[config.mk]
export PLATFORM = ihp-sg13g2
export DESIGN_NAME = gray_ptr_sync
export DESIGN_NICKNAME = d
export VERILOG_FILES = /design/src/rtl/gray_ptr_sync.sv
export SDC_FILE = /design/constraint.sdc
export NUM_CORES = 1
export LEC_CHECK = 0
export BUFFER_PORTS_ARGS = -buffer_cell sg13g2_buf_2
export CAP_MARGIN = 20
export CORE_UTILIZATION = 45
export CTS_CLUSTER_SIZE = 6
export DETAILED_ROUTE_END_ITERATION = 10
export GPL_TIMING_DRIVEN = 0
export HOLD_SLACK_MARGIN = 0.05
export PLACE_DENSITY = 0.72
export SLEW_MARGIN = 20
export SYNTH_ARGS = -nofsm -noshare
export SYNTH_HDL_FRONTEND = slang
export SYNTH_SLANG_ARGS = --single-unit
[constraint.sdc]
create_clock -name CLK -period 2 [get_ports CLK]
set_input_delay 0.4 -clock CLK [delete_from_list [all_inputs] [get_ports CLK]]
set_output_delay 0.4 -clock CLK [all_outputs]
set_load 0.01 [all_outputs]
[src/rtl/gray_ptr_sync.sv]
// Brings a foreign-domain Gray pointer into CLK, converts it to binary and derives FIFO level/full/empty.
// Define GRAY_PTR_SYNC_CHECK_EN to build the sticky Gray-jump / level-overflow checker on `error`.
module gray_ptr_sync #(
  parameter int unsigned width  = 10,
  parameter int unsigned stages = 2
) (
  input  logic             CLK,
  input  logic             nRST,
  input  logic [width-1:0] remoteGray,
  input  logic [width-1:0] localBin,
  output logic [width-1:0] syncBin,
  output logic             syncBin__RDY,
  output logic [width-1:0] level,
  output logic             full,
  output logic             empty,
  output logic [1:0]       error,
  input  logic             clearError__ENA,
  output logic             clearError__RDY
);

  localparam int unsigned FILL_W = $clog2(stages + 2);
  localparam logic [FILL_W-1:0] FILL_MAX = FILL_W'(stages + 1);
  localparam logic [FILL_W-1:0] FILL_RDY = FILL_W'(stages);
  localparam logic [width-1:0] HALF = {1'b1, {(width-1){1'b0}}};

  logic [width-1:0]  g_q [stages];
  logic [width-1:0]  g_last;
  logic [width-1:0]  bin_c;
  logic [width-1:0]  level_c;
  logic [FILL_W-1:0] fill_q;

  assign g_last          = g_q[stages-1];
  assign level_c         = localBin - syncBin;
  assign clearError__RDY = 1'b1;

  // Gray to binary: bit i is the XOR of all Gray bits at or above i
  always_comb begin
    bin_c = '0;
    for (int i = 0; i < int'(width); i++) begin
      bin_c[i] = ^(g_last >> i);
    end
  end

  always_ff @(posedge CLK) begin
    if (!nRST) begin
      for (int i = 0; i < int'(stages); i++) begin
        g_q[i] <= '0;
      end
      syncBin      <= '0;
      level        <= '0;
      full         <= 1'b0;
      empty        <= 1'b1;
      fill_q       <= '0;
      syncBin__RDY <= 1'b0;
    end else begin
      g_q[0] <= remoteGray;
      for (int i = 1; i < int'(stages); i++) begin
        g_q[i] <= g_q[i-1];
      end
      syncBin <= bin_c;
      if (fill_q != FILL_MAX) begin
        fill_q <= fill_q + FILL_W'(1);
      end
      syncBin__RDY <= (fill_q >= FILL_RDY);
      // Level only tracks once syncBin holds a post-reset sample
      if (syncBin__RDY) begin
        level <= level_c;
        full  <= (level_c == HALF);
        empty <= (level_c == '0);
      end
    end
  end

`ifdef GRAY_PTR_SYNC_CHECK_EN
  logic [width-1:0] prev_q;
  logic [width-1:0] diff_c;
  logic [1:0]       set_c;

  // More than one bit changed between consecutive synchronized samples means a bad crossing
  always_comb begin
    diff_c = g_last ^ prev_q;
    set_c  = 2'b00;
    if (syncBin__RDY) begin
      set_c[0] = ((diff_c & (diff_c - width'(1))) != '0);
      set_c[1] = (level_c > HALF);
    end
  end

  always_ff @(posedge CLK) begin
    if (!nRST) begin
      prev_q <= '0;
      error  <= 2'b00;
    end else begin
      prev_q <= g_last;
      error  <= (clearError__ENA ? 2'b00 : error) | set_c;
    end
  end
`else
  logic clear_unused;

  assign clear_unused = clearError__ENA;
  assign error        = 2'b00;
`endif

endmodule

# Word-level counts from Yosys, hierarchy flattened
# Memories as Yosys holds them, arrays and structs flattened.
# Index checks and enable logic that the tools add are counted.
[classes]
addsub = 2
magnitude_cmp = 1
eq_ne = 2
muxes = 4
bitwise = 2
n_reduce_logical = 11
[ops]
columns = ["op", "count"]
rows = [
  ["10-bit XOR reduction", 10],
  ["10-bit 2-to-1 mux", 2],
  ["10-bit == test (second input constant)", 1],
  ["10-bit logical NOT", 1],
  ["10-bit subtractor", 1],
  ["2-bit by 1-bit adder with 2-bit output (second input constant)", 1],
  ["2-bit greater-or-equal comparator (second input constant)", 1],
  ["1-bit 2-to-1 mux", 2],
  ["2-bit != test (second input constant)", 1],
  ["1-bit bitwise OR", 2],
]
[word_totals]
ff_bits = 25
mem_bits_rw = 20
output_inout_bits = 26
elab_cells = 29
mem_count = 1
[memory_table]
columns = ["name", "words", "word_bits", "rd", "rd_clocked_by_memory_dff", "write_ports", "line_no", "rtl"]
rows = [
  ["g_q", 2, 10, 2, 0, 2, "26", "logic [width-1:0] g_q [stages];"],
]

# Depth between registers and ports, before layout
# Gate-level depths: netlist of run 1.
[logic_depth]
ltp_word = 2
mapped_depth = 9
ltp_nobuf = 9

# Worst setup path before layout of run 1
# No wires, ideal clock.
[synth_path]
path_kind = "in2reg"
start = "input localBin[0]"
end = "register full"
arrival_ns = 1.596
setup_slack_ns = 0.280
path_stages = 9
n_path_buf = 0
path_cell_list = "nand2b_2 > a221oi_1 > nor3_1 > o21ai_1 > nand4_1 > mux2_1 > a221oi_1 > nand3_1 > a21oi_1"
[synth_between]
elab_chain_len = 2
[synth_lines]
columns = ["item", "line_no", "rtl"]
rows = [
  ["start: declaration", "10", "input logic [width-1:0] localBin,"],
  ["10-bit subtractor", "33", "assign level_c = localBin - syncBin;"],
  ["10-bit == test", "68", "full <= (level_c == HALF);"],
  ["end signal: assignment", "68", ""],
  ["end: declaration", "14", "output logic full,"],
]
# No other way between the ends.
# A chain may end at the register's enable or synchronous reset.

# Final worst setup path of run 1
# Same ends and word-level chain as after synthesis.

==> results of run 1 <==
[synthesized netlist by cell type (6+ instances only)]
cell	number
dfrbpq_1	45
and2_1	28
nor2_1	22
a21oi_1	18
nand2_1	18
xnor2_1	15
nor2b_1	13
buf_1	9
inv_1	9
nand2b_1	9
o21ai_1	7
xor2_1	7
nand3_1	6
[per-stage QoR]
stage | worst slack [ns] | utilization
2_1_floorplan | 0.2803 | -
3_3_place_gp | 0.02059 | 0.5556
3_5_place_dp | -0.02167 | 0.5598
4_1_cts | 0.2166 | 0.5771
5_1_grt | 0.06124 | 0.5771
6_report | 0.2061 | 0.5771
[power groups by stage]
stage	Sequential, W	Combinational, W	Clock, W
floorplan	0.00133	0.000183	0
global placement	0.00132	0.000265	0
detailed placement	0.00133	0.000272	0
CTS	0.00131	0.000273	0.000371
global route	0.00131	0.000306	0.000405
finish	0.00131	0.000272	0.000355
[state kept, by name, indices dropped and copies added (netlist names)]
register and count:
syncBin__RDY 1, full 1, fill_q 2, syncBin 10, empty 1, level 10, g_q 20
[cell usage in the layout, fill, tap and decap left out, types with 4 or more instances in the layout]
cell type,n
tiehi,46
dfrbpq_1,45
buf_2,44
and2_1,28
nor2_1,22
a21oi_1,18
nand2_1,18
xnor2_1,15
buf_1,14
nor2b_1,13
inv_1,12
nand2b_1,9
buf_4,9
xor2_1,7
o21ai_1,7
nand3_1,6
nor3_1,4
a221oi_1,4
nand3b_1,4
[worst max-delay path, cell delays in order]
cell	delay [ns]
buf_2	0.06
nand2b_2	0.13
a221oi_1	0.22
nor3_1	0.12
o21ai_1	0.11
nand4_1	0.28
mux2_1	0.19
a221oi_1	0.19
nand3_1	0.12
a21oi_1	0.08
[worst min-delay path by stage]
stage | end | slack [ns] | cells after the start
global placement | g_q[0][15]$_SDFF_PN0_ | 0.25 | 1
floorplan | g_q[0][15]$_SDFF_PN0_ | 0.24 | 1
global route | g_q[0][15]$_SDFF_PN0_ | 0.27 | 1
finish | g_q[0][15]$_SDFF_PN0_ | 0.25 | 1
CTS | g_q[0][15]$_SDFF_PN0_ | 0.26 | 1
detailed placement | g_q[0][15]$_SDFF_PN0_ | 0.25 | 1
[cell type report]
cell class / instances / area, sq um / share of cell area
Sequential cell: 45 / 2205 / 0.4498
Multi-Input combinational cell: 167 / 1651 / 0.3369
Timing Repair Buffer: 49 / 435.5 / 0.08886
Tie cell: 48 / 348.4 / 0.07108
Clock buffer: 9 / 130.6 / 0.02666
Buffer: 9 / 65.32 / 0.01333
Inverter: 9 / 48.99 / 0.009996
Clock inverter: 3 / 16.33 / 0.003332
[routing by layer]
metal   vias to the layer above  global-route usage  wire [um]
Metal5                        -                   0          0
Metal4                        0                   0        124
Metal3                       26             0.08134       2429
Metal2                      624              0.1491       3723
Metal1                      964                   -          -
[cell families (layout without fill, tap and decap cells)]
kind of cell / count (synthesis) / in the layout
XOR/XNOR: 22 / 22
flip-flops: 45 / 45
other: 2 / 48
AND/OR/NAND/NOR: 112 / 112
multiplexers: 2 / 2
AO/OA/AOI/OAI: 31 / 31
buffers and inverters: 18 / 79
==> results.txt, run 1 <==
Min Hold Slack: 0.2537 ns
Fin crit share: 0.8969
Final Skew: 0.006146 ns
Net switching fraction of the power: 0.1839
Distinct cells, synth: 27
Slew @ Worst Pin: 0.2783 ns
R2r setup slk: 0.26 ns
Largest net degree at the start of global routing: 9
Initial DRC count: 116
GPL Wtd Cong: 0.4723
GRT overflow: 0
Mapped Area: 0.003984 sq mm
Max cap viols: 0
Static leakage: 245.6 nW
Final Cell Area: 0.004901 sq mm
Clock slew at reported path FFs: 0.04 ns
Net Switching: 0.0003566 W
Worst r2r path cells: 9
TritonCTS Buffers: 9
Setup repair bufs after CTS: 0
Required time worst endpoint: 2.10 ns
ANT nets after route: 0
Via count: 1614
Slew Limit Fails: 0
Hold_buf cts: 0
Synth area leader: dfrbpq_1
Core outline area: 0.008491 sq mm
Outcome: finished clean
Sequential share of the synthesized area: 0.5533
DP Area: 0.004754 sq mm
H-tree levels: 3
Number of detailed-route iterations in the first pass: 4
Hold Startpoint: g_q[0][5]$_SDFF_PN0_
Chip Height: 129.1 um
# IOs: 49
Post-Syn Instances: 232
Hold WC Path Type: reg -> reg
Worst R2R Start: syncBin[1]$_SDFF_PN0_
Final hold vios: 0
Clk Latency, worst-skew pair: 0.23 ns
Arr. time, crit path: 1.90 ns
WS Path Type: in -> reg
Area delta synth->final: 23.00%
Largest family of logic cells by synthesized area: simple AND/OR/NAND/NOR gates
Vias in the first global route: 1643
Global-route wire length before repair: 9.964 mm
Share of the synthesized area in the top cell type: 0.5533
Largest cells by area after synthesis: dfrbpq_1 55%, and2_1 6.4%, xnor2_1 5.5%
Cells after DPL: 327
Top_reg_cell synth: dfrbpq_1
Setup TNS: 0 ns
Critical Path End: full$_SDFFE_PN0P_
End of the worst register-to-register path: full$_SDFFE_PN0P_
Power share of the clock group: 0.183
TritonCTS clock tree: built
CTS max path bufs: 2
Fillers: 469
Crit path from: localBin[0]
DRC errors left: 0
Flops & latches, synth: 45
Unrepaired setup endpoints after global routing: no
Max-fanout violation count: 0
Crit-path max FO: 4
Die extent in x: 129.1 um
Post-synthesis compound-gate area fraction: 0.07740
Final #Nets: 361
Peak supply drop: 6.299 mV
Tot Pwr: 0.001939 W
Post-synthesis simple-gate area fraction: 0.2477
Number of antenna violations at the first check in global routing: 0
Slew headroom: 0.8890
Well-tap cell count: 0
Input/output buffers: 44
Rows: 24
DP Wirelength: 5.096 mm
Share of layout cells above drive strength 1: 0.1622
CTS root buffer: buf_4
Routed WL per cell: 18.51 um
Max Freq: 557.5 MHz
Startpoint types: input port
Vias per Instance: 4.761
CTS resizes: 0
Routed wire length: 6.276 mm
Initial Util: 0.4692
Power Density: 395.6 mW/mm^2
XOR/XNOR share of the synthesized area: 0.08015
Avg Cell Area, Syn: 17.17 sq um
All-Layer GR Usage: 0.05556
Fin cells: 339
Die area: 0.01667 sq mm
Combinational share of power: 0.141
Cell Int Power: 0.001582 W
Final setup viols: 0
Antenna fix cells: 0
Yosys warns: 1
Mux share of post-synthesis cell area: 0.009108
Sequential power share: 0.676
CP Capture Type: flop
Clock period minus worst slack: 1.794 ns
Sinks on Clock Net: 45
(Power assumes the default switching activity.)
==> run 2: changes to the inputs <==
--- a/config.mk
+++ b/config.mk
@@ -12,6 +12,7 @@
 export DETAILED_ROUTE_END_ITERATION = 10
 export GPL_TIMING_DRIVEN = 0
 export HOLD_SLACK_MARGIN = 0.05
+export MAX_ROUTING_LAYER = Metal4
 export PLACE_DENSITY = 0.72
 export SLEW_MARGIN = 20
 export SYNTH_ARGS = -nofsm -noshare
==> constraint.sdc (replaced) <==
create_clock -name CLK -period 2.1 [get_ports CLK]
set_input_delay 0.42 -clock CLK [delete_from_list [all_inputs] [get_ports CLK]]
set_output_delay 0.42 -clock CLK [all_outputs]
set_load 0.01 [all_outputs]
==> run 2 against run 1 <==
Compared with the run above: non-clock buffer count did not move; combinational power fell by 4%; first-iteration DRC count fell by 26%; die area did not move; critical path type unchanged.
==> results.txt, run 2 (synthesis results as in run 1) <==
# IOs: 49
Slew headroom: 0.8890
Vias per Instance: 4.737
Rows: 24
Clk Latency, worst-skew pair: 0.23 ns
Most frequent cells in the layout: 46 x tiehi, 45 x dfrbpq_1, 44 x buf_2
Slew Limit Fails: 0
TritonCTS Buffers: 9
Hold_buf cts: 0
DP Wirelength: 5.096 mm
Slew @ Worst Pin: 0.2784 ns
Top Registers: g_q x20, level x10, syncBin x10
CTS resizes: 0
Worst R2R Start: syncBin[1]$_SDFF_PN0_
Die extent in x: 129.1 um
Most used cell, CP: a221oi_1
Number of antenna violations at the first check in global routing: 0
H-tree levels: 3
GR Util Metal4: 0
Initial Util: 0.4692
Routed wire length: 6.281 mm
WS Path Type: in -> reg
Tot Pwr: 0.001848 W
Hold WC Path Type: reg -> reg
R2r setup slk: 0.35 ns
Well-tap cell count: 0
Area delta synth->final: 23.00%
Worst Path Buf+Inv: 1
Max Freq: 548.8 MHz
Max-fanout violation count: 0
Unrepaired setup endpoints after global routing: no
Fillers: 469
Share of layout cells above drive strength 1: 0.1622
CP max-delay cell: nand4_1
CTS root buffer: buf_4
CTS max path bufs: 2
Final Skew: 0.006060 ns
Largest net degree at the start of global routing: 9
Metal2 GRT Util: 0.1491
Setup TNS: 0 ns
Startpoint types: input port
DRC errors left: 0
Final setup viols: 0
Commonest non-fill, non-tap cell in the layout: tiehi
Die area: 0.01667 sq mm
Number of detailed-route iterations in the first pass: 4
Final #Nets: 361
CP Capture Type: flop
Input/output buffers: 44
Static leakage: 245.6 nW
Max reg flops: 20
Arr. time, crit path: 1.93 ns
Crit-path cells: buf_2 > nand2b_2 > a221oi_1 > nor3_1 > o21ai_1 > nand4_1 > mux2_1 > a221oi_1 > nand3_1 > a21oi_1
Max cap viols: 0
Multi-input gate area: 0.001651 sq mm
Reg area: 0.002205 sq mm
Crit-path max FO: 4
Final Cell Area: 0.004901 sq mm
Initial DRC count: 86
Fin crit share: 0.8678
Global-route wire length before repair: 9.979 mm
DP Area: 0.004754 sq mm
Setup repair bufs after CTS: 0
TritonCTS clock tree: built
Vias in the first global route: 1647
Top Family by Delay on Critical Path: simple AND/OR/NAND/NOR gates
Peak supply drop: 6.012 mV
Outcome: finished clean
Hold Startpoint: g_q[0][5]$_SDFF_PN0_
Required time worst endpoint: 2.20 ns
Sinks on Clock Net: 45
Clock period minus worst slack: 1.822 ns
Metal3 Resource Use GR: 0.08134
GPL Wtd Cong: 0.5856
Power Density: 377.0 mW/mm^2
ANT nets after route: 0
Clock slew at reported path FFs: 0.04 ns
GRT overflow: 0
Antenna fix cells: 0
Reg with most FFs: g_q
Via count: 1606
Crit path from: localBin[0]
Final hold vios: 0
All-Layer GR Usage: 0.07724
CP peak stage delay: 0.28 ns
Chip Height: 129.1 um
Routed WL per cell: 18.53 um
Busiest grt layer: Metal2
Core outline area: 0.008491 sq mm
## run 2: final cells by class
class,count,share of cell area
clock buffers,9,0.02666
clock inverters,3,0.003332
repair buffers,49,0.08886
flip-flops and latches,45,0.4498
tie cells,48,0.07108
inverters,9,0.009996
plain buffers,9,0.01333
multi-input cells,167,0.3369
## run 2: routing by layer
layer	wire length, um	vias up
Metal5	0	-
Metal2	3791	618
Metal1	-	962
Metal4	73	0
Metal3	2416	26
## run 2: final timing paths
check / to / cells after the start
worst min-delay path: g_q[0][15]$_SDFF_PN0_ / 1
worst max-delay path: full$_SDFFE_PN0P_ / 10
worst max register to register: full$_SDFFE_PN0P_ / 9
worst min register to register: g_q[0][15]$_SDFF_PN0_ / 1
## run 2: power breakdown
group          total [W]  switching (W)  internal, W
clock network   0.000339       0.000177     0.000162
logic           0.000260       0.000139     0.000120
registers        0.00125      0.0000241      0.00122
## run 2: metrics by stage
stage | utilization | hold WS, ns | cells | setup slack, ns
2_1_floorplan | - | 0.2440 | 278 | 0.3603
3_3_place_gp | 0.5556 | 0.2451 | 322 | 0.1006
3_5_place_dp | 0.5598 | 0.2470 | 327 | 0.05833
4_1_cts | 0.5771 | 0.2563 | 339 | 0.2966
5_1_grt | 0.5771 | 0.2698 | 339 | 0.1412
6_report | 0.5771 | 0.2535 | 339 | 0.2777
## run 2: worst reg2reg max path, stage by stage, from the launching register on
cell      delay (ns)
dfrbpq_1        0.22
nand2b_1        0.09
a221oi_1        0.23
nor3_1          0.13
o21ai_1         0.11
nand4_1         0.28
mux2_1          0.19
a221oi_1        0.19
nand3_1         0.12
a21oi_1         0.08
==> run 3: changes to the inputs <==
--- a/config.mk
+++ b/config.mk
@@ -10,7 +10,6 @@
 export CORE_UTILIZATION = 45
 export CTS_CLUSTER_SIZE = 6
 export DETAILED_ROUTE_END_ITERATION = 10
-export GPL_TIMING_DRIVEN = 0
 export HOLD_SLACK_MARGIN = 0.05
 export MAX_ROUTING_LAYER = Metal4
 export PLACE_DENSITY = 0.72
==> run 3 against run 2 <==
Compared with the run above: non-clock buffer count is 5 lower; largest power group unchanged; first-iteration DRC count is 16% lower; die area is the same; sequential power hardly changed; sequential share of layout area increased by 0.34 points; hold slack better by 0.0045 ns; clock-buffer cell count did not move; critical path depth unchanged; largest cell class unchanged; global-route usage down 0.77 points; cell count fell by 1.5%; clock power about the same.
==> results.txt, run 3 (synthesis results as in run 1) <==
Outcome: finished clean
All-Layer GR Usage: 0.06951
Worst r2r path cells: 9
Input/output buffers: 44
End of the worst register-to-register path: full$_SDFFE_PN0P_
Clock period minus worst slack: 1.763 ns
Peak supply drop: 2.934 mV
Max cap viols: 0
WS Path Type: in -> reg
Vias in the first global route: 1549
Final hold vios: 0
Worst Path Buf+Inv: 1
DRC errors left: 0
Reg with most FFs: g_q
Max reg flops: 20
Chip Height: 129.1 um
Routed wire length: 5.884 mm
Unrepaired setup endpoints after global routing: no
GRT overflow: 0
Slew headroom: 0.8908
Crit-path max FO: 4
Fillers: 479
CP max-delay cell: nand4_1
DP Area: 0.004717 sq mm
CTS max path bufs: 2
Largest net degree at the start of global routing: 9
Area delta synth->final: 22.09%
CTS root buffer: buf_4
Worst R2R Start: syncBin[1]$_SDFF_PN0_
Vias per Instance: 4.751
Final worst setup slack: 0.3373 ns
Crit-path cells: buf_2 > nand2b_2 > a221oi_1 > nor3_1 > o21ai_1 > nand4_1 > mux2_1 > a221oi_1 > nand3_1 > a21oi_1
Final Cell Area: 0.004864 sq mm
Multi-input gate area: 0.001651 sq mm
H-tree levels: 3
Core outline area: 0.008491 sq mm
Clock slew at reported path FFs: 0.04 ns
Fin cells: 334
# IOs: 49
Hold WC Path Type: reg -> reg
Slew Limit Fails: 0
Die extent in x: 129.1 um
Global-route wire length before repair: 9.021 mm
Max Freq: 567.3 MHz
Final Core Density: 0.5729
Arr. time, crit path: 1.86 ns
Setup repair bufs after CTS: 0
Required time worst endpoint: 2.20 ns
Worst hold stages: 1
Number of detailed-route iterations in the first pass: 4
Power Density: 378.7 mW/mm^2
Via count: 1587
Final Skew: 0.004752 ns
Routed WL per cell: 17.62 um
Final setup viols: 0
Top Registers: g_q x20, level x10, syncBin x10
Initial DRC count: 72
CP Capture Type: flop
Sinks on Clock Net: 45
Antenna fix cells: 0
GPL Wtd Cong: 0.5927
Hold Startpoint: g_q[0][5]$_SDFF_PN0_
Reg area: 0.002205 sq mm
Slew @ Worst Pin: 0.2738 ns
TritonCTS Buffers: 9
Hold Path Sink: g_q[0][15]$_SDFF_PN0_
Rows: 24
Number of antenna violations at the first check in global routing: 0
Setup TNS: 0 ns
Fin crit share: 0.8394
TritonCTS clock tree: built
CP peak stage delay: 0.25 ns
Initial Util: 0.4692
Most used cell, CP: a221oi_1
Die area: 0.01667 sq mm
Cells after DPL: 322
Share of layout cells above drive strength 1: 0.1647
Well-tap cell count: 0
CTS resizes: 0
Commonest non-fill, non-tap cell in the layout: tiehi
ANT nets after route: 0
Static leakage: 243.9 nW
Most frequent cells in the layout: 46 x tiehi, 45 x dfrbpq_1, 44 x buf_2
DP Wirelength: 4.798 mm
Hold_buf cts: 0
Place WS: 0.1225 ns
Top Family by Delay on Critical Path: simple AND/OR/NAND/NOR gates
Startpoint types: input port
Max-fanout violation count: 0
Final #Nets: 356
Clk Latency, worst-skew pair: 0.22 ns
R2r setup slk: 0.39 ns
==> run 3: final cells by class <==
class,count,share of cell area
clock buffer,9,0.02686
tie,48,0.07162
multi-input combinational,167,0.3394
clock inverter,3,0.003357
sequential,45,0.4532
timing repair buffer,53,0.09549
inverter,9,0.01007
==> run 3: where the power goes <==
part           total (W)  switching [W]  internal (W)
Combinational   0.000256       0.000136      0.000119
Sequential       0.00125      0.0000249       0.00122
Clock           0.000337       0.000175      0.000162
Total            0.00184       0.000336       0.00151
==> run 3: worst register-to-register path: stages (launching register included) <==
cell,delay [ns]
dfrbpq_1,0.22
nand2b_1,0.09
a221oi_1,0.19
nor3_1,0.13
o21ai_1,0.11
nand4_1,0.25
mux2_1,0.19
a221oi_1,0.19
nand3_1,0.12
a21oi_1,0.09
==> run 3: worst max path at each step <==
stage,end,start,cells after the start,slack (ns)
6_report,full$_SDFFE_PN0P_,localBin[0],10,0.34
5_1_grt,full$_SDFFE_PN0P_,localBin[0],10,0.21
4_1_cts,full$_SDFFE_PN0P_,localBin[0],10,0.36
3_5_place_dp,full$_SDFFE_PN0P_,localBin[0],10,0.12
3_3_place_gp,full$_SDFFE_PN0P_,localBin[0],10,0.16
2_1_floorplan,full$_SDFFE_PN0P_,localBin[0],9,0.36
==> run 3: stage by stage <==
step | hold WS, ns | power [W]
global route | 0.2690 | 0.001920
detailed placement | 0.2481 | 0.001518
floorplan | 0.2440 | 0.001439
CTS | 0.2599 | 0.001858
finish | 0.2581 | 0.001842
global placement | 0.2450 | 0.001512
==> run 3: layer usage <==
| metal | global-route usage | part of all wire | up-vias | wire length [um] |
|---|---|---|---|---|
| Metal2 | 0.1330 | 0.58 | 611 | 3441 |
| Metal1 | - | - | 952 | - |
| Metal3 | 0.07345 | 0.39 | 24 | 2294 |
| Metal5 | - | 0 | - | 0 |
| Metal4 | 0.0008618 | 0.025 | 0 | 148 |
